Note: the PDK is modified. The flow below ran on ASAP7 with modified .lib files, in which the cells' delays, pin capacitances and power were randomly rescaled. The results are therefore not those of the original ASAP7. The other PDK files (.lef, .gds, wire RC) are unchanged.

## src/rtl/ma_channel_scheduler.sv

```systemverilog
// Round-robin scheduler feeding NCH channels through one shared 4-tap moving-average datapath.
// Optional build macro MA_ROUND_EN selects round-half-up output instead of truncation.
module ma_channel_scheduler #(
  parameter int W   = 8,
  parameter int NCH = 4
) (
  input  logic                     clk,
  input  logic                     rst,
  input  logic [NCH-1:0]           s_valid,
  input  logic [NCH*W-1:0]         s_data,
  output logic [NCH-1:0]           s_ready,
  output logic                     m_valid,
  output logic [W-1:0]             m_data,
  output logic [$clog2(NCH)-1:0]   m_chan,
  input  logic                     m_ready
);

  localparam int CW = $clog2(NCH);

  typedef enum logic [1:0] {IDLE, CALC, OUT} state_t;

  state_t          r_state, w_next;
  logic [CW-1:0]   r_ptr;
  logic [CW-1:0]   r_g;
  logic [W-1:0]    r_sample;
  logic [W-1:0]    r_h1 [NCH];
  logic [W-1:0]    r_h2 [NCH];
  logic [W-1:0]    r_h3 [NCH];
  logic            r_m_valid;
  logic [W-1:0]    r_m_data;
  logic [CW-1:0]   r_m_chan;

  logic            w_found;
  logic [CW-1:0]   w_gidx;
  logic            w_hs;
  logic [W+1:0]    w_sum;
  logic [W-1:0]    w_avg;

  // Search starts at r_ptr and wraps; the first asserted valid wins.
  always_comb begin
    int unsigned c;
    w_found = 1'b0;
    w_gidx  = '0;
    c       = 0;
    for (int unsigned k = 0; k < NCH; k++) begin
      c = int'(r_ptr) + k;
      if (c >= NCH) c = c - NCH;
      if (!w_found && s_valid[c]) begin
        w_found = 1'b1;
        w_gidx  = CW'(c);
      end
    end
  end

  always_comb begin
    s_ready = '0;
    if (r_state == IDLE && !rst && w_found)
      s_ready = {{(NCH-1){1'b0}}, 1'b1} << w_gidx;
  end

  assign w_hs = |(s_valid & s_ready);

  always_comb begin
    w_sum = (W+2)'(r_sample) + (W+2)'(r_h1[r_g]) + (W+2)'(r_h2[r_g]) + (W+2)'(r_h3[r_g]);
`ifdef MA_ROUND_EN
    begin
      logic [W+1:0] w_rnd;
      w_rnd = w_sum + (W+2)'(2);
      w_avg = w_rnd[W+1:2];
    end
`else
    w_avg = w_sum[W+1:2];
`endif
  end

  always_comb begin
    w_next = r_state;
    case (r_state)
      IDLE:    if (w_hs) w_next = CALC;
      CALC:    w_next = OUT;
      OUT:     if (m_ready) w_next = IDLE;
      default: w_next = IDLE;
    endcase
  end

  always_ff @(posedge clk) begin
    if (rst) r_state <= IDLE;
    else     r_state <= w_next;
  end

  always_ff @(posedge clk) begin
    if (rst) begin
      r_ptr     <= '0;
      r_g       <= '0;
      r_sample  <= '0;
      r_m_valid <= 1'b0;
      r_m_data  <= '0;
      r_m_chan  <= '0;
      for (int unsigned i = 0; i < NCH; i++) begin
        r_h1[i] <= '0;
        r_h2[i] <= '0;
        r_h3[i] <= '0;
      end
    end else begin
      case (r_state)
        IDLE: begin
          if (w_hs) begin
            r_sample <= s_data[int'(w_gidx)*W +: W];
            r_g      <= w_gidx;
            r_ptr    <= (w_gidx == CW'(NCH-1)) ? '0 : w_gidx + CW'(1);
          end
        end
        CALC: begin
          r_m_data   <= w_avg;
          r_m_chan   <= r_g;
          r_m_valid  <= 1'b1;
          r_h3[r_g]  <= r_h2[r_g];
          r_h2[r_g]  <= r_h1[r_g];
          r_h1[r_g]  <= r_sample;
        end
        OUT: begin
          if (m_ready) r_m_valid <= 1'b0;
        end
        default: ;
      endcase
    end
  end

  assign m_valid = r_m_valid;
  assign m_data  = r_m_data;
  assign m_chan  = r_m_chan;

endmodule

```

## config.mk

```make
export PLATFORM = asap7
export DESIGN_NAME = ma_channel_scheduler
export DESIGN_NICKNAME = d
export VERILOG_FILES = /design/src/rtl/ma_channel_scheduler.sv
export SDC_FILE = /design/constraint.sdc
export NUM_CORES = 1
export LEC_CHECK = 0
export BUFFER_PORTS_ARGS = -buffer_cell BUFx2_ASAP7_75t_R
export CORE_MARGIN = 1
export CORE_UTILIZATION = 30
export CORNER = WC
export CTS_BUF_LIST = BUFx4_ASAP7_75t_R BUFx8_ASAP7_75t_R
export DETAILED_ROUTE_END_ITERATION = 10
export PLACE_DENSITY = 0.51
export SLEW_MARGIN = 20
export SYNTH_ARGS = -nofsm -noshare
export SYNTH_HDL_FRONTEND = slang
export SYNTH_SLANG_ARGS = --single-unit
export TNS_END_PERCENT = 20
export WC_NLDM_LIB_FILES = /design/modified/asap7sc7p5t_AO_RVT_SS_nldm_211120.lib /design/modified/asap7sc7p5t_INVBUF_RVT_SS_nldm_220122.lib /design/modified/asap7sc7p5t_OA_RVT_SS_nldm_211120.lib /design/modified/asap7sc7p5t_SIMPLE_RVT_SS_nldm_211120.lib /design/modified/asap7sc7p5t_SEQ_RVT_SS_nldm_220123.lib
```

## constraint.sdc

```tcl
# times in ps, capacitances in fF
create_clock -name clk -period 1690 [get_ports clk]
set_input_delay 338 -clock clk [delete_from_list [all_inputs] [get_ports clk]]
set_output_delay 338 -clock clk [all_outputs]
set_load 5 [all_outputs]
```

## asap7_excerpts/config.mk

```make
# Excerpt of asap7/config.mk
# A value set with ?= is a default, which the design's own settings replace.
export DONT_USE_CELLS          = *x1p*_ASAP7* *xp*_ASAP7*
export DONT_USE_CELLS          += SDF* ICG*
export PLACE_DENSITY ?= 0.60
export MIN_ROUTING_LAYER       ?= M2
export MIN_CLK_ROUTING_LAYER   ?= M4
export MAX_ROUTING_LAYER       ?= M7
```

## asap7_excerpts/tech.lef

```lef
# Excerpt of asap7/lef/asap7_tech_1x_201209.lef
LAYER M2
  TYPE ROUTING ;
  DIRECTION HORIZONTAL ;
  WIDTH 0.018 ;
  PITCH 0.045 0.036 ;
END M2
LAYER M3
  TYPE ROUTING ;
  DIRECTION VERTICAL ;
  PITCH 0.036 ;
  WIDTH 0.018 ;
END M3
LAYER M4
  TYPE ROUTING ;
  DIRECTION HORIZONTAL ;
  PITCH 0.048 ;
  WIDTH 0.024 ;
END M4
LAYER M5
  TYPE ROUTING ;
  DIRECTION VERTICAL ;
  PITCH 0.048 ;
  WIDTH 0.024 ;
END M5
LAYER M6
  TYPE ROUTING ;
  DIRECTION HORIZONTAL ;
  PITCH 0.064 ;
  WIDTH 0.032 ;
END M6
LAYER M7
  TYPE ROUTING ;
  DIRECTION VERTICAL ;
  PITCH 0.064 ;
  WIDTH 0.032 ;
  TYPE ROUTING ;
  DIRECTION VERTICAL ;
END M7
# Excerpt of asap7/lef/asap7sc7p5t_28_R_1x_220121a.lef
SITE asap7sc7p5t
  CLASS CORE ;
  SIZE 0.054 BY 0.270 ;
END asap7sc7p5t
```

## asap7_excerpts/setRC.tcl

```tcl
# Excerpt of asap7/setRC.tcl
# kohm/um and fF/um, for estimates until the routed wires are extracted.
set_layer_rc -layer M2 -resistance 4.62311E-02 -capacitance 1.84542E-01
set_layer_rc -layer M3 -resistance 3.63251E-02 -capacitance 1.53955E-01
set_layer_rc -layer M4 -resistance 2.03083E-02 -capacitance 1.89434E-01
set_layer_rc -layer M5 -resistance 1.93005E-02 -capacitance 1.71593E-01
set_layer_rc -layer M6 -resistance 1.18619E-02 -capacitance 1.76146E-01
set_layer_rc -layer M7 -resistance 1.25311E-02 -capacitance 1.47030E-01
set_wire_rc -signal -resistance 3.23151E-02 -capacitance 1.73323E-01
set_wire_rc -clock -resistance 5.13971E-02 -capacitance 1.44549E-01
```

## asap7_excerpts/modified/cells.lib

```liberty
/* Modified .lib (not the original ASAP7 values) */
/* Excerpt of the modified library that the flow read. Cells: for some kinds of gate, the type with
   the most instances after synthesis. Some cells of the worst setup path after layout are included.
   Some of that path's arcs have their delay table, with only the index points near the path's slews
   and loads. Of an arc's conditions, only those that set its delay on the path are kept. Further
   tables are examples, with their first few index points only. All files have the units and
   conditions of the first. Other cells, attributes and tables are omitted. */
/* /design/modified/asap7sc7p5t_AO_RVT_SS_nldm_211120.lib (modified) */
library (asap7sc7p5t_AO_RVT_SS_nldm_211120) {
  delay_model : table_lookup;
  capacitive_load_unit (1,ff);
  leakage_power_unit : "1pW";
  time_unit : "1ps";
  voltage_unit : "1V";
  nom_voltage : 0.63;
  lu_table_template (delay_template_7x7_x1) {
    variable_1 : input_net_transition;
    variable_2 : total_output_net_capacitance;
  }
  power_lut_template (power_template_7x7_x1) {
    variable_1 : input_transition_time;
    variable_2 : total_output_net_capacitance;
  }
  cell (AO21x1_ASAP7_75t_R) {
    area : 0.08748;
    leakage_power () {
      value : 1579.61;
    }
    pin (Y) {
      direction : output;
      function : "(A1 * A2) + (B)";
      timing () {
        related_pin : "B";
        timing_sense : positive_unate;
        timing_type : combinational;
        when : "(!A1 * A2)";
        cell_fall (delay_template_7x7_x1) {
          index_1 ("20, 40");
          index_2 ("2.88, 5.76");
          values ( \
            "48.417, 63.2007", \
            "53.246, 68.0443" \
          );
        }
      }
      internal_power () {
        related_pin : "B";
        when : "(!A1 * !A2)";
        rise_power (power_template_7x7_x1) {
          index_1 ("5, 10, 20");
          index_2 ("0.72, 1.44");
          values ( \
            "0.0957782, 0.0989202", \
            "0.0930038, 0.0962674", \
            "0.0879028, 0.0907904" \
          );
        }
      }
    }
    pin (A1) {
      direction : input;
      capacitance : 0.607117;
      rise_capacitance : 0.607117;
      fall_capacitance : 0.598331;
    }
    pin (A2) {
      direction : input;
      capacitance : 0.623337;
      rise_capacitance : 0.623057;
      fall_capacitance : 0.623337;
    }
    pin (B) {
      direction : input;
      capacitance : 0.624386;
      rise_capacitance : 0.619902;
      fall_capacitance : 0.624386;
    }
  }
}
/* /design/modified/asap7sc7p5t_INVBUF_RVT_SS_nldm_220122.lib (modified) */
library (asap7sc7p5t_INVBUF_RVT_SS_nldm_211120) {
  lu_table_template (delay_template_7x7_x1) {
    variable_1 : input_net_transition;
    variable_2 : total_output_net_capacitance;
  }
  cell (BUFx2_ASAP7_75t_R) {
    area : 0.0729;
    leakage_power () {
      value : 1942.48;
    }
    pin (Y) {
      direction : output;
      function : "A";
    }
    pin (A) {
      direction : input;
      capacitance : 0.552085;
      rise_capacitance : 0.552085;
      fall_capacitance : 0.551949;
    }
  }
  cell (BUFx3_ASAP7_75t_R) {
    area : 0.08748;
    pin (Y) {
      direction : output;
      function : "A";
      timing () {
        related_pin : "A";
        timing_sense : positive_unate;
        timing_type : combinational;
        cell_rise (delay_template_7x7_x1) {
          index_1 ("160, 320");
          index_2 ("23.04, 46.08");
          values ( \
            "173.825, 254.402", \
            "205.466, 286.282" \
          );
        }
      }
    }
    pin (A) {
      direction : input;
      capacitance : 0.640601;
      rise_capacitance : 0.640545;
      fall_capacitance : 0.640601;
    }
  }
  cell (INVx1_ASAP7_75t_R) {
    area : 0.04374;
    leakage_power () {
      value : 438.438;
    }
    pin (Y) {
      direction : output;
      function : "!A";
      timing () {
        related_pin : "A";
        timing_sense : negative_unate;
        timing_type : combinational;
        cell_rise (delay_template_7x7_x1) {
          index_1 ("20, 40, 80");
          index_2 ("0.72, 1.44, 2.88");
          values ( \
            "24.4881, 32.2464, 47.1981", \
            "32.47, 43.1902, 59.4183", \
            "43.0351, 57.9624, 80.3776" \
          );
        }
      }
    }
    pin (A) {
      direction : input;
      capacitance : 0.839211;
      rise_capacitance : 0.839211;
      fall_capacitance : 0.838262;
    }
  }
}
/* /design/modified/asap7sc7p5t_OA_RVT_SS_nldm_211120.lib (modified) */
library (asap7sc7p5t_OA_RVT_SS_nldm_211120) {
  lu_table_template (delay_template_7x7_x1) {
    variable_1 : input_net_transition;
    variable_2 : total_output_net_capacitance;
  }
  power_lut_template (power_template_7x7_x1) {
    variable_1 : input_transition_time;
    variable_2 : total_output_net_capacitance;
  }
  cell (OA21x2_ASAP7_75t_R) {
    area : 0.10206;
    pin (Y) {
      direction : output;
      function : "(A1 * B) + (A2 * B)";
      timing () {
        related_pin : "A1";
        timing_sense : positive_unate;
        timing_type : combinational;
        cell_rise (delay_template_7x7_x1) {
          index_1 ("20, 40, 80");
          index_2 ("1.44, 2.88, 5.76");
          values ( \
            "49.9566, 58.1677, 72.5638", \
            "59.2454, 67.4277, 81.7136", \
            "74.003, 82.3442, 96.8576" \
          );
        }
      }
    }
    pin (A1) {
      direction : input;
      capacitance : 0.513005;
      rise_capacitance : 0.508331;
      fall_capacitance : 0.513005;
    }
    pin (A2) {
      direction : input;
      capacitance : 0.542924;
      rise_capacitance : 0.542924;
      fall_capacitance : 0.542145;
    }
    pin (B) {
      direction : input;
      capacitance : 0.531608;
      rise_capacitance : 0.531608;
      fall_capacitance : 0.525547;
    }
  }
  cell (OAI21x1_ASAP7_75t_R) {
    area : 0.11664;
    leakage_power () {
      value : 1966.49;
    }
    pin (Y) {
      direction : output;
      function : "(!A1 * !A2) + (!B)";
      internal_power () {
        related_pin : "B";
        when : "(!A1 * A2)";
        rise_power (power_template_7x7_x1) {
          index_1 ("5, 10");
          index_2 ("0.72, 1.44, 2.88");
          values ( \
            "0.364438, 0.368998, 0.372999", \
            "0.35796, 0.36251, 0.368962" \
          );
        }
      }
    }
    pin (A1) {
      direction : input;
      capacitance : 1.02824;
      rise_capacitance : 1.02824;
      fall_capacitance : 1.01848;
    }
    pin (A2) {
      direction : input;
      capacitance : 0.874367;
      rise_capacitance : 0.874367;
      fall_capacitance : 0.872499;
    }
    pin (B) {
      direction : input;
      capacitance : 1.16756;
      rise_capacitance : 1.16664;
      fall_capacitance : 1.16756;
    }
  }
}
/* /design/modified/asap7sc7p5t_SIMPLE_RVT_SS_nldm_211120.lib (modified) */
library (asap7sc7p5t_SIMPLE_RVT_SS_nldm_211120) {
  lu_table_template (delay_template_7x7_x1) {
    variable_1 : input_net_transition;
    variable_2 : total_output_net_capacitance;
  }
  cell (AND3x1_ASAP7_75t_R) {
    area : 0.08748;
    leakage_power () {
      value : 949.914;
    }
    pin (Y) {
      direction : output;
      function : "(A * B * C)";
    }
    pin (A) {
      direction : input;
      capacitance : 0.592561;
      rise_capacitance : 0.59081;
      fall_capacitance : 0.592561;
    }
    pin (B) {
      direction : input;
      capacitance : 0.552024;
      rise_capacitance : 0.552024;
      fall_capacitance : 0.542143;
    }
    pin (C) {
      direction : input;
      capacitance : 0.55117;
      rise_capacitance : 0.55117;
      fall_capacitance : 0.53938;
    }
  }
  cell (AND4x1_ASAP7_75t_R) {
    area : 0.10206;
    pin (Y) {
      direction : output;
      function : "(A * B * C * D)";
      timing () {
        related_pin : "A";
        timing_sense : positive_unate;
        timing_type : combinational;
        cell_rise (delay_template_7x7_x1) {
          index_1 ("40, 80");
          index_2 ("0.72, 1.44, 2.88");
          values ( \
            "59.5014, 67.4015, 80.7817", \
            "71.4691, 79.6348, 93.3384" \
          );
        }
      }
    }
    pin (A) {
      direction : input;
      capacitance : 0.597306;
      rise_capacitance : 0.596595;
      fall_capacitance : 0.597306;
    }
    pin (B) {
      direction : input;
      capacitance : 0.551816;
      rise_capacitance : 0.551816;
      fall_capacitance : 0.542303;
    }
    pin (C) {
      direction : input;
      capacitance : 0.547894;
      rise_capacitance : 0.547894;
      fall_capacitance : 0.536725;
    }
    pin (D) {
      direction : input;
      capacitance : 0.568599;
      rise_capacitance : 0.568599;
      fall_capacitance : 0.555986;
    }
  }
  cell (FAx1_ASAP7_75t_R) {
    area : 0.20412;
    leakage_power () {
      value : 2759.11;
    }
    pin (CON) {
      direction : output;
      function : "(!A * !B) + (!A * !CI) + (!B * !CI)";
    }
    pin (SN) {
      direction : output;
      function : "(A * B * !CI) + (A * !B * CI) + (!A * B * CI) + (!A * !B * !CI)";
      timing () {
        related_pin : "B";
        timing_sense : positive_unate;
        timing_type : combinational;
        when : "(A * !CI)";
        cell_rise (delay_template_7x7_x1) {
          index_1 ("80, 160");
          index_2 ("1.44, 2.88, 5.76");
          values ( \
            "90.5092, 129.339, 205.032", \
            "109.975, 152.496, 230.564" \
          );
        }
      }
    }
    pin (A) {
      direction : input;
      capacitance : 2.30355;
      rise_capacitance : 2.30355;
      fall_capacitance : 2.29902;
    }
    pin (B) {
      direction : input;
      capacitance : 2.52048;
      rise_capacitance : 2.51909;
      fall_capacitance : 2.52048;
    }
    pin (CI) {
      direction : input;
      capacitance : 1.91266;
      rise_capacitance : 1.90636;
      fall_capacitance : 1.91266;
    }
  }
  cell (NAND2x1_ASAP7_75t_R) {
    area : 0.08748;
    leakage_power () {
      value : 581.343;
    }
    pin (Y) {
      direction : output;
      function : "(!A) + (!B)";
      timing () {
        related_pin : "B";
        timing_sense : negative_unate;
        timing_type : combinational;
        cell_fall (delay_template_7x7_x1) {
          index_1 ("80, 160, 320");
          index_2 ("0.72, 1.44");
          values ( \
            "32.9342, 43.0246", \
            "41.4244, 55.5264", \
            "50.589, 69.8147" \
          );
        }
      }
    }
    pin (A) {
      direction : input;
      capacitance : 1.03589;
      rise_capacitance : 1.03589;
      fall_capacitance : 0.99951;
    }
    pin (B) {
      direction : input;
      capacitance : 1.03538;
      rise_capacitance : 1.03527;
      fall_capacitance : 1.03538;
    }
  }
  cell (NOR2x1_ASAP7_75t_R) {
    area : 0.08748;
    leakage_power () {
      value : 1406.63;
    }
    pin (Y) {
      direction : output;
      function : "(!A * !B)";
      timing () {
        related_pin : "A";
        timing_sense : negative_unate;
        timing_type : combinational;
        cell_rise (delay_template_7x7_x1) {
          index_1 ("5, 10");
          index_2 ("0.72, 1.44");
          values ( \
            "17.2914, 23.0576", \
            "19.3152, 25.1241" \
          );
        }
      }
    }
    pin (A) {
      direction : input;
      capacitance : 1.09064;
      rise_capacitance : 1.05919;
      fall_capacitance : 1.09064;
    }
    pin (B) {
      direction : input;
      capacitance : 1.10856;
      rise_capacitance : 1.10856;
      fall_capacitance : 1.10656;
    }
  }
  cell (OR3x1_ASAP7_75t_R) {
    area : 0.08748;
    leakage_power () {
      value : 745.079;
    }
    pin (Y) {
      direction : output;
      function : "(A) + (B) + (C)";
      timing () {
        related_pin : "A";
        timing_sense : positive_unate;
        timing_type : combinational;
        cell_rise (delay_template_7x7_x1) {
          index_1 ("5, 10, 20");
          index_2 ("0.72, 1.44");
          values ( \
            "16.9407, 21.2324", \
            "18.4765, 22.7893", \
            "21.5392, 25.8291" \
          );
        }
      }
    }
    pin (A) {
      direction : input;
      capacitance : 0.659015;
      rise_capacitance : 0.659015;
      fall_capacitance : 0.658127;
    }
    pin (B) {
      direction : input;
      capacitance : 0.613084;
      rise_capacitance : 0.605171;
      fall_capacitance : 0.613084;
    }
    pin (C) {
      direction : input;
      capacitance : 0.613709;
      rise_capacitance : 0.602988;
      fall_capacitance : 0.613709;
    }
  }
  cell (XNOR2x2_ASAP7_75t_R) {
    area : 0.16038;
    leakage_power () {
      value : 2623.97;
    }
    pin (Y) {
      direction : output;
      function : "(A * B) + (!A * !B)";
      timing () {
        related_pin : "B";
        timing_sense : negative_unate;
        timing_type : combinational;
        when : "!A";
        cell_fall (delay_template_7x7_x1) {
          index_1 ("160, 320");
          index_2 ("1.44, 2.88");
          values ( \
            "113.095, 120.905", \
            "136.691, 144.484" \
          );
        }
      }
    }
    pin (A) {
      direction : input;
      capacitance : 0.947301;
      rise_capacitance : 0.946446;
      fall_capacitance : 0.947301;
    }
    pin (B) {
      direction : input;
      capacitance : 0.901731;
      rise_capacitance : 0.901731;
      fall_capacitance : 0.81233;
    }
  }
}
/* /design/modified/asap7sc7p5t_SEQ_RVT_SS_nldm_220123.lib (modified) */
library (asap7sc7p5t_SEQ_RVT_SS_nldm_220123) {
  lu_table_template (delay_template_7x7) {
    variable_1 : input_net_transition;
    variable_2 : total_output_net_capacitance;
  }
  power_lut_template (passive_power_template_7x1) {
    variable_1 : input_transition_time;
  }
  cell (DFFHQNx1_ASAP7_75t_R) {
    area : 0.2916;
    leakage_power () {
      value : 1920.43;
    }
    pin (QN) {
      direction : output;
      function : "IQN";
    }
    pin (CLK) {
      direction : input;
      capacitance : 0.46897;
      rise_capacitance : 0.468895;
      fall_capacitance : 0.46897;
      internal_power () {
        when : "(!D * !QN)";
        fall_power (passive_power_template_7x1) {
          index_1 ("5, 10");
          values ( \
            "0.600232, 0.597435" \
          );
        }
      }
    }
    pin (D) {
      direction : input;
      capacitance : 0.550962;
      rise_capacitance : 0.550962;
      fall_capacitance : 0.54459;
    }
    ff (IQN,IQNN) {
      clocked_on : "CLK";
      next_state : "!D";
    }
  }
  cell (DFFHQNx3_ASAP7_75t_R) {
    area : 0.32076;
    pin (QN) {
      direction : output;
      function : "IQN";
      timing () {
        related_pin : "CLK";
        timing_sense : non_unate;
        timing_type : rising_edge;
        cell_rise (delay_template_7x7) {
          index_1 ("40, 80");
          index_2 ("23.04, 46.08, 92.16");
          values ( \
            "162.117, 213.129, 310.709", \
            "172.362, 223.376, 320.955" \
          );
        }
      }
    }
    pin (CLK) {
      direction : input;
      capacitance : 0.469848;
      rise_capacitance : 0.469848;
      fall_capacitance : 0.469196;
    }
    pin (D) {
      direction : input;
      capacitance : 0.551292;
      rise_capacitance : 0.551292;
      fall_capacitance : 0.544892;
    }
    ff (IQN,IQNN) {
      clocked_on : "CLK";
      next_state : "!D";
    }
  }
}
```

Results with the modified .lib:
Cells and area after synthesis, for the excerpt's cell types
{"cell": "DFFHQNx1", "n": 123, "area_um2": 35.867}
{"cell": "AO21x1", "n": 119, "area_um2": 10.410}
{"cell": "INVx1", "n": 98, "area_um2": 4.287}
{"cell": "BUFx2", "n": 70, "area_um2": 5.103}
{"cell": "AND3x1", "n": 62, "area_um2": 5.424}
{"cell": "OAI21x1", "n": 51, "area_um2": 5.949}
{"cell": "OA21x2", "n": 40, "area_um2": 4.082}
{"cell": "NAND2x1", "n": 32, "area_um2": 2.799}
{"cell": "NOR2x1", "n": 26, "area_um2": 2.274}
{"cell": "OR3x1", "n": 26, "area_um2": 2.274}
{"cell": "FAx1", "n": 16, "area_um2": 3.266}
{"cell": "XNOR2x2", "n": 7, "area_um2": 1.123}
{"cell": "BUFx3", "n": 5, "area_um2": 0.437}
{"cell": "AND4x1", "n": 2, "area_um2": 0.204}
{"cell": "types not in the excerpt (18)", "n": 102, "area_um2": 12.145}
{"cell": "all cells", "n": 779, "area_um2": 95.645}

Worst setup path after layout, arc by arc
Extracted parasitics: loads include the wires, and delays are computed at the effective capacitance, not at the whole load.
{"block": "layout_path_start", "path_type": "register to register", "launch_clock_arrival_ps": 210.1}
{"cell": "DFFHQNx3", "pins": "CLK to QN", "edge_in_out": "rise to rise", "input_wire_delay_ps": 0.0, "input_slew_ps": 43.5, "fanout": 40, "load_cap_fF": 37.87, "arc_delay_ps": 185.1}
{"cell": "BUFx3", "pins": "A to Y", "edge_in_out": "rise to rise", "input_wire_delay_ps": 25.4, "input_slew_ps": 232.4, "fanout": 28, "load_cap_fF": 26.10, "arc_delay_ps": 195.4}
{"cell": "NAND2x1", "pins": "B to Y", "edge_in_out": "rise to fall", "input_wire_delay_ps": 6.1, "input_slew_ps": 228.5, "fanout": 1, "load_cap_fF": 0.50, "arc_delay_ps": 40.5}
{"cell": "OA211x2", "pins": "B to Y", "edge_in_out": "fall to fall", "input_wire_delay_ps": 0.0, "input_slew_ps": 63.1, "fanout": 1, "load_cap_fF": 0.70, "arc_delay_ps": 99.7}
{"cell": "AO21x1", "pins": "B to Y", "edge_in_out": "fall to fall", "input_wire_delay_ps": 0.1, "input_slew_ps": 35.6, "fanout": 5, "load_cap_fF": 4.94, "arc_delay_ps": 62.6}
{"cell": "FAx1", "pins": "CI to CON", "edge_in_out": "fall to rise", "input_wire_delay_ps": 0.2, "input_slew_ps": 61.7, "fanout": 3, "load_cap_fF": 3.06, "arc_delay_ps": 72.3}
{"cell": "FAx1", "pins": "CON to SN", "edge_in_out": "rise to fall", "input_wire_delay_ps": 0.0, "input_slew_ps": 122.5, "fanout": 1, "load_cap_fF": 0.93, "arc_delay_ps": 38.8}
{"cell": "INVx1", "pins": "A to Y", "edge_in_out": "fall to rise", "input_wire_delay_ps": 0.0, "input_slew_ps": 62.4, "fanout": 1, "load_cap_fF": 2.55, "arc_delay_ps": 66.5}
{"cell": "FAx1", "pins": "B to SN", "edge_in_out": "rise to rise", "input_wire_delay_ps": 0.1, "input_slew_ps": 83.3, "fanout": 3, "load_cap_fF": 3.48, "arc_delay_ps": 145.7}
{"cell": "XNOR2x2", "pins": "B to Y", "edge_in_out": "rise to fall", "input_wire_delay_ps": 0.4, "input_slew_ps": 169.8, "fanout": 1, "load_cap_fF": 0.93, "arc_delay_ps": 111.7}
{"cell": "INVx1", "pins": "A to Y", "edge_in_out": "fall to rise", "input_wire_delay_ps": 0.1, "input_slew_ps": 27.8, "fanout": 2, "load_cap_fF": 1.77, "arc_delay_ps": 40.0}
{"cell": "AND4x1", "pins": "A to Y", "edge_in_out": "rise to rise", "input_wire_delay_ps": 0.1, "input_slew_ps": 52.5, "fanout": 1, "load_cap_fF": 0.41, "arc_delay_ps": 59.8}
{"cell": "OA211x2", "pins": "B to Y", "edge_in_out": "rise to rise", "input_wire_delay_ps": 0.0, "input_slew_ps": 23.3, "fanout": 2, "load_cap_fF": 2.11, "arc_delay_ps": 66.4}
{"cell": "OA21x2", "pins": "A1 to Y", "edge_in_out": "rise to rise", "input_wire_delay_ps": 0.1, "input_slew_ps": 40.2, "fanout": 1, "load_cap_fF": 0.87, "arc_delay_ps": 56.1}
{"cell": "OA31x2", "pins": "A2 to Y", "edge_in_out": "rise to rise", "input_wire_delay_ps": 0.0, "input_slew_ps": 21.8, "fanout": 1, "load_cap_fF": 0.58, "arc_delay_ps": 55.0}
{"block": "layout_capture", "arrival_time_ps": 1538.6, "required_ps": 1876.1, "path_slack_ps": 337.5}

Results with the modified .lib:
==> flow_results.xml <==
<?xml version="1.0" encoding="UTF-8"?>
<metrics>
  <group name="status">
    <metric name="status" unit="">complete, no violations</metric>
  </group>
  <group name="timing">
    <metric name="setup_tns" unit="ps">0</metric>
    <metric name="fin_skew" unit="ps">15.6</metric>
    <metric name="timing_max_transition_violations_final" unit="">0</metric>
    <metric name="grt_setup_unrepaired" unit="">no</metric>
    <metric name="finalHoldViolations" unit="">0</metric>
    <metric name="setup_viol" unit="">0</metric>
    <metric name="max_freq" unit="MHz">739</metric>
    <metric name="finalCriticalPeriod" unit="ps">1352</metric>
    <metric name="timing.max_slew.rel_slack" unit="%">25.0</metric>
    <metric name="tightest_slew" unit="ps">240</metric>
    <metric name="layout_worst_path_cycle_share" unit="%">80.0</metric>
  </group>
  <group name="clock_tree">
    <metric name="insertion_delay" unit="ps">214</metric>
    <metric name="cts_num_sinks" unit="">123</metric>
    <metric name="postCtsSetupBuffers" unit="">0</metric>
    <metric name="postCtsResizedCells" unit="">0</metric>
    <metric name="cts_max_path_buffers" unit="">2</metric>
    <metric name="tritoncts_clock_tree" unit="">done</metric>
    <metric name="htreeDepth" unit="">4</metric>
    <metric name="tritoncts.num_buffers" unit="">17</metric>
    <metric name="clk_slew_on_worst_s_h_paths" unit="ps">43</metric>
    <metric name="clock-root-buffer" unit="">BUFx4_ASAP7_75t_R</metric>
    <metric name="postCtsHoldBufs" unit="">0</metric>
  </group>
  <group name="cells_and_area">
    <metric name="layout_commonest_cell" unit="">DFFHQNx1_ASAP7_75t_R</metric>
    <metric name="final_layout_size_suffix_gt1_share" unit="%">29.2</metric>
    <metric name="filler_cell_count" unit="">1489</metric>
    <metric name="register_area" unit="um2">35.9</metric>
    <metric name="layout.cells.most_common_list" unit="">122 x DFFHQNx1_ASAP7_75t_R, 118 x AO21x1_ASAP7_75t_R, 97 x INVx1_ASAP7_75t_R</metric>
    <metric name="n_antenna_cell" unit="">0</metric>
    <metric name="multiInputGateArea" unit="um2">49.5</metric>
    <metric name="area_growth" unit="%">8.76</metric>
    <metric name="design.final.nets" unit="">850</metric>
    <metric name="finalNonFillerCells" unit="">938</metric>
  </group>
  <group name="grt">
    <metric name="grt_start_max_net_pins" unit="">41</metric>
    <metric name="grt_pass1_wl" unit="um">3230</metric>
    <metric name="grtUsageTotal" unit="%">6.60</metric>
    <metric name="first_global_vias" unit="">5897</metric>
    <metric name="grt_remaining_overflow" unit="">0</metric>
  </group>
  <group name="critical_path">
    <metric name="crit_type" unit="">register to register</metric>
    <metric name="worst-endpoint-arrival" unit="ps">1539</metric>
    <metric name="crit_path_max_incr_delay" unit="ps">195</metric>
    <metric name="critical_path.endpoint_type" unit="">register</metric>
    <metric name="critPathTopFamily" unit="">compound AO/OA/AOI/OAI gates</metric>
    <metric name="crit_path_cell_trace" unit="">BUFx3, NAND2x1, OA211x2, AO21x1, FAx1, INVx1, FAx1, XNOR2x2, INVx1, AND4x1, OA211x2, OA21x2, OA31x2</metric>
    <metric name="setup.worst_path.start_class" unit="">register</metric>
    <metric name="critPathBufInv" unit="">3</metric>
    <metric name="required" unit="ps">1876</metric>
    <metric name="crit_path_top_delay_cell" unit="">BUFx3_ASAP7_75t_R</metric>
    <metric name="cp_max_fo" unit="">40</metric>
  </group>
  <group name="power">
    <metric name="power.leakage" unit="nW">1170</metric>
    <metric name="areal_power_density_over_the_cells" unit="nW/um2">2250</metric>
    <metric name="irDropWorstVdd" unit="uV">709</metric>
  </group>
  <group name="logic_synthesis">
    <metric name="avg_synthesized_cell_area" unit="um2">0.123</metric>
    <metric name="netlist_instances" unit="">779</metric>
    <metric name="synth_unique_cells" unit="">32</metric>
    <metric name="synth_top_area_cell" unit="">DFFHQNx1_ASAP7_75t_R</metric>
    <metric name="synth-adder-area-share" unit="%">4.24</metric>
    <metric name="dominant_combinational_cell_family_by_area_after_synthesis" unit="">compound AO/OA/AOI/OAI gates</metric>
    <metric name="synth_area_leaders" unit="">DFFHQNx1_ASAP7_75t_R 38%, AO21x1_ASAP7_75t_R 11%, OAI21x1_ASAP7_75t_R 6.2%</metric>
    <metric name="ys_seq_elements" unit="">123</metric>
    <metric name="synth_simple_gate_area_share" unit="%">16.0</metric>
    <metric name="fraction_of_post_synthesis_cell_area_in_the_top_cell_type_by_area" unit="%">37.5</metric>
    <metric name="synth_area" unit="um2">95.6</metric>
    <metric name="fraction_of_the_mapped_netlist_area_in_compound_gates" unit="%">29.5</metric>
    <metric name="yosysWarningCount" unit="">1</metric>
    <metric name="synth-seq-area-share" unit="%">37.5</metric>
    <metric name="synth-xor-area-share" unit="%">2.01</metric>
    <metric name="postSynthNetCount" unit="">834</metric>
  </group>
  <group name="floorplan">
    <metric name="floorplan.io_pins" unit="">54</metric>
    <metric name="num_rows" unit="">65</metric>
    <metric name="die_area" unit="um2">394</metric>
    <metric name="placeableCoreArea" unit="um2">313</metric>
    <metric name="chipHeight" unit="um">19.9</metric>
    <metric name="initial_utilization" unit="%">30.6</metric>
    <metric name="die_width" unit="um">19.9</metric>
  </group>
  <group name="routing">
    <metric name="route.final.wire_length" unit="um">2080</metric>
    <metric name="routedLengthm2" unit="um">945</metric>
    <metric name="drt_first_iter_violations" unit="">189</metric>
    <metric name="m3RoutedLength" unit="um">972</metric>
    <metric name="detailed_route_wire_length_per_cell" unit="um">2.22</metric>
    <metric name="vias_per_cell" unit="">7.01</metric>
    <metric name="drcViolationCount" unit="">0</metric>
    <metric name="m4RoutedLength" unit="um">143</metric>
    <metric name="drtAntennaViolNets" unit="">0</metric>
    <metric name="detailroute.via_count" unit="">6575</metric>
    <metric name="dr.pass1.iters" unit="">4</metric>
  </group>
  <group name="worst_hold_path">
    <metric name="timing.hold.worst.start" unit="">r_sample[7]$_SDFFE_PP0P_</metric>
    <metric name="min-delay-path-class" unit="">register to register</metric>
  </group>
  <group name="place">
    <metric name="port_buffers" unit="">53</metric>
    <metric name="place.detailed.hpwl" unit="um">1430</metric>
    <metric name="post-place-cells" unit="">901</metric>
    <metric name="replace_congestion" unit="">0.537</metric>
  </group>
  <group name="run">
    <metric name="max_cap_viol_count" unit="">0</metric>
  </group>
</metrics>
[per-layer routing]
| layer | global-route usage, % | share of wire, % | up-vias |
|---|---|---|---|
| M1 | - | - | 2607 |
| M2 | 16.4 | 45 | 3673 |
| M3 | 12.5 | 47 | 273 |
| M4 | 2.09 | 6.9 | 22 |
| M5 | 1.19 | 1.1 | 0 |
| M6 | 0 | 0 | 0 |
| M7 | 0 | 0 | - |
[layout make-up]
cell class              instances  share of cell area [%]
clock inverters                13                   0.897
multi-input cells             478                    47.6
well taps                     130                    3.64
flip-flops and latches        123                    34.5
clock buffers                  19                    3.06
repair buffers                 74                    5.98
inverters                     101                    4.33
[synthesized netlist by cell type]
master	number
DFFHQNx1_ASAP7_75t_R	123
AO21x1_ASAP7_75t_R	119
INVx1_ASAP7_75t_R	98
BUFx2_ASAP7_75t_R	70
AND3x1_ASAP7_75t_R	62
OAI21x1_ASAP7_75t_R	51
OA21x2_ASAP7_75t_R	40
OA211x2_ASAP7_75t_R	38
NAND2x1_ASAP7_75t_R	32
NOR2x1_ASAP7_75t_R	26
OR3x1_ASAP7_75t_R	26
AND2x2_ASAP7_75t_R	20
FAx1_ASAP7_75t_R	16
AO221x1_ASAP7_75t_R	8
XNOR2x2_ASAP7_75t_R	7
MAJx2_ASAP7_75t_R	6
BUFx3_ASAP7_75t_R	5
OR2x2_ASAP7_75t_R	5
XOR2x2_ASAP7_75t_R	5
AOI21x1_ASAP7_75t_R	3
INVx2_ASAP7_75t_R	3
OAI22x1_ASAP7_75t_R	3
AND4x1_ASAP7_75t_R	2
BUFx6f_ASAP7_75t_R	2
OA31x2_ASAP7_75t_R	2
AO22x1_ASAP7_75t_R	1
AO32x1_ASAP7_75t_R	1
AOI211x1_ASAP7_75t_R	1
AOI221x1_ASAP7_75t_R	1
AOI22x1_ASAP7_75t_R	1
NOR3x1_ASAP7_75t_R	1
OA22x2_ASAP7_75t_R	1
[kinds of logic after synthesis]
kind of cell | after synthesis
buffers and inverters | 178
and+or+nand+nor | 174
AOI/OAI and AO/OA | 270
xor gates and xnor gates | 12
DFF | 123
adders and majority gates | 22
[sequential cells by signal (all words and copies together) (netlist names), named ones only]
signal,count
m_chan,2
m_data,8
m_valid,1
r_g,2
r_h1,32
r_h2,32
r_h3,32
r_ptr,2
r_sample,8
r_state,2
[stage by stage]
step                      utilization, %  setup WS, ps  power (mW)  area (um2)  hold slack, ps
after floorplan                        -           314       0.149        95.6            91.6
after detailed placement            31.7           355       0.155        99.1            94.8
after CTS                           33.0           344       0.235         103            85.0
after global placement              31.6           362       0.155        98.9            94.7
final                               33.3           338       0.234         104            86.2
after global routing                33.3           284       0.240         104            90.2
[worst reg2reg max path, delay by kind of cell (launching register included)]
kind,cells,stage delay (ps)
adders and majority gates,2,257
AOI/OAI and AO/OA,5,340
DFF,1,185
and+or+nand+nor,2,106
buffers and inverters,3,327
xor gates and xnor gates,1,112
[power breakdown]
group / total, mW / leakage, nW / switching [mW] / internal [mW]
sequential: 0.102 / 194 / 0.00411 / 0.0977
combinational: 0.0490 / 909 / 0.0246 / 0.0235
clock: 0.0828 / 69.5 / 0.0304 / 0.0523
[final timing paths]
| check | end | slack [ps] | cells after the start |
|---|---|---|---|
| worst min register to register | r_h1[2][7]$_SDFFCE_PN0P_ | 86 | 1 |
| worst min-delay path | r_h1[2][7]$_SDFFCE_PN0P_ | 86 | 1 |
| worst max register to register | m_data[6]$_SDFFE_PP0P_ | 338 | 13 |
| worst max-delay path | m_data[6]$_SDFFE_PP0P_ | 338 | 13 |
(Power assumes the default switching activity.)
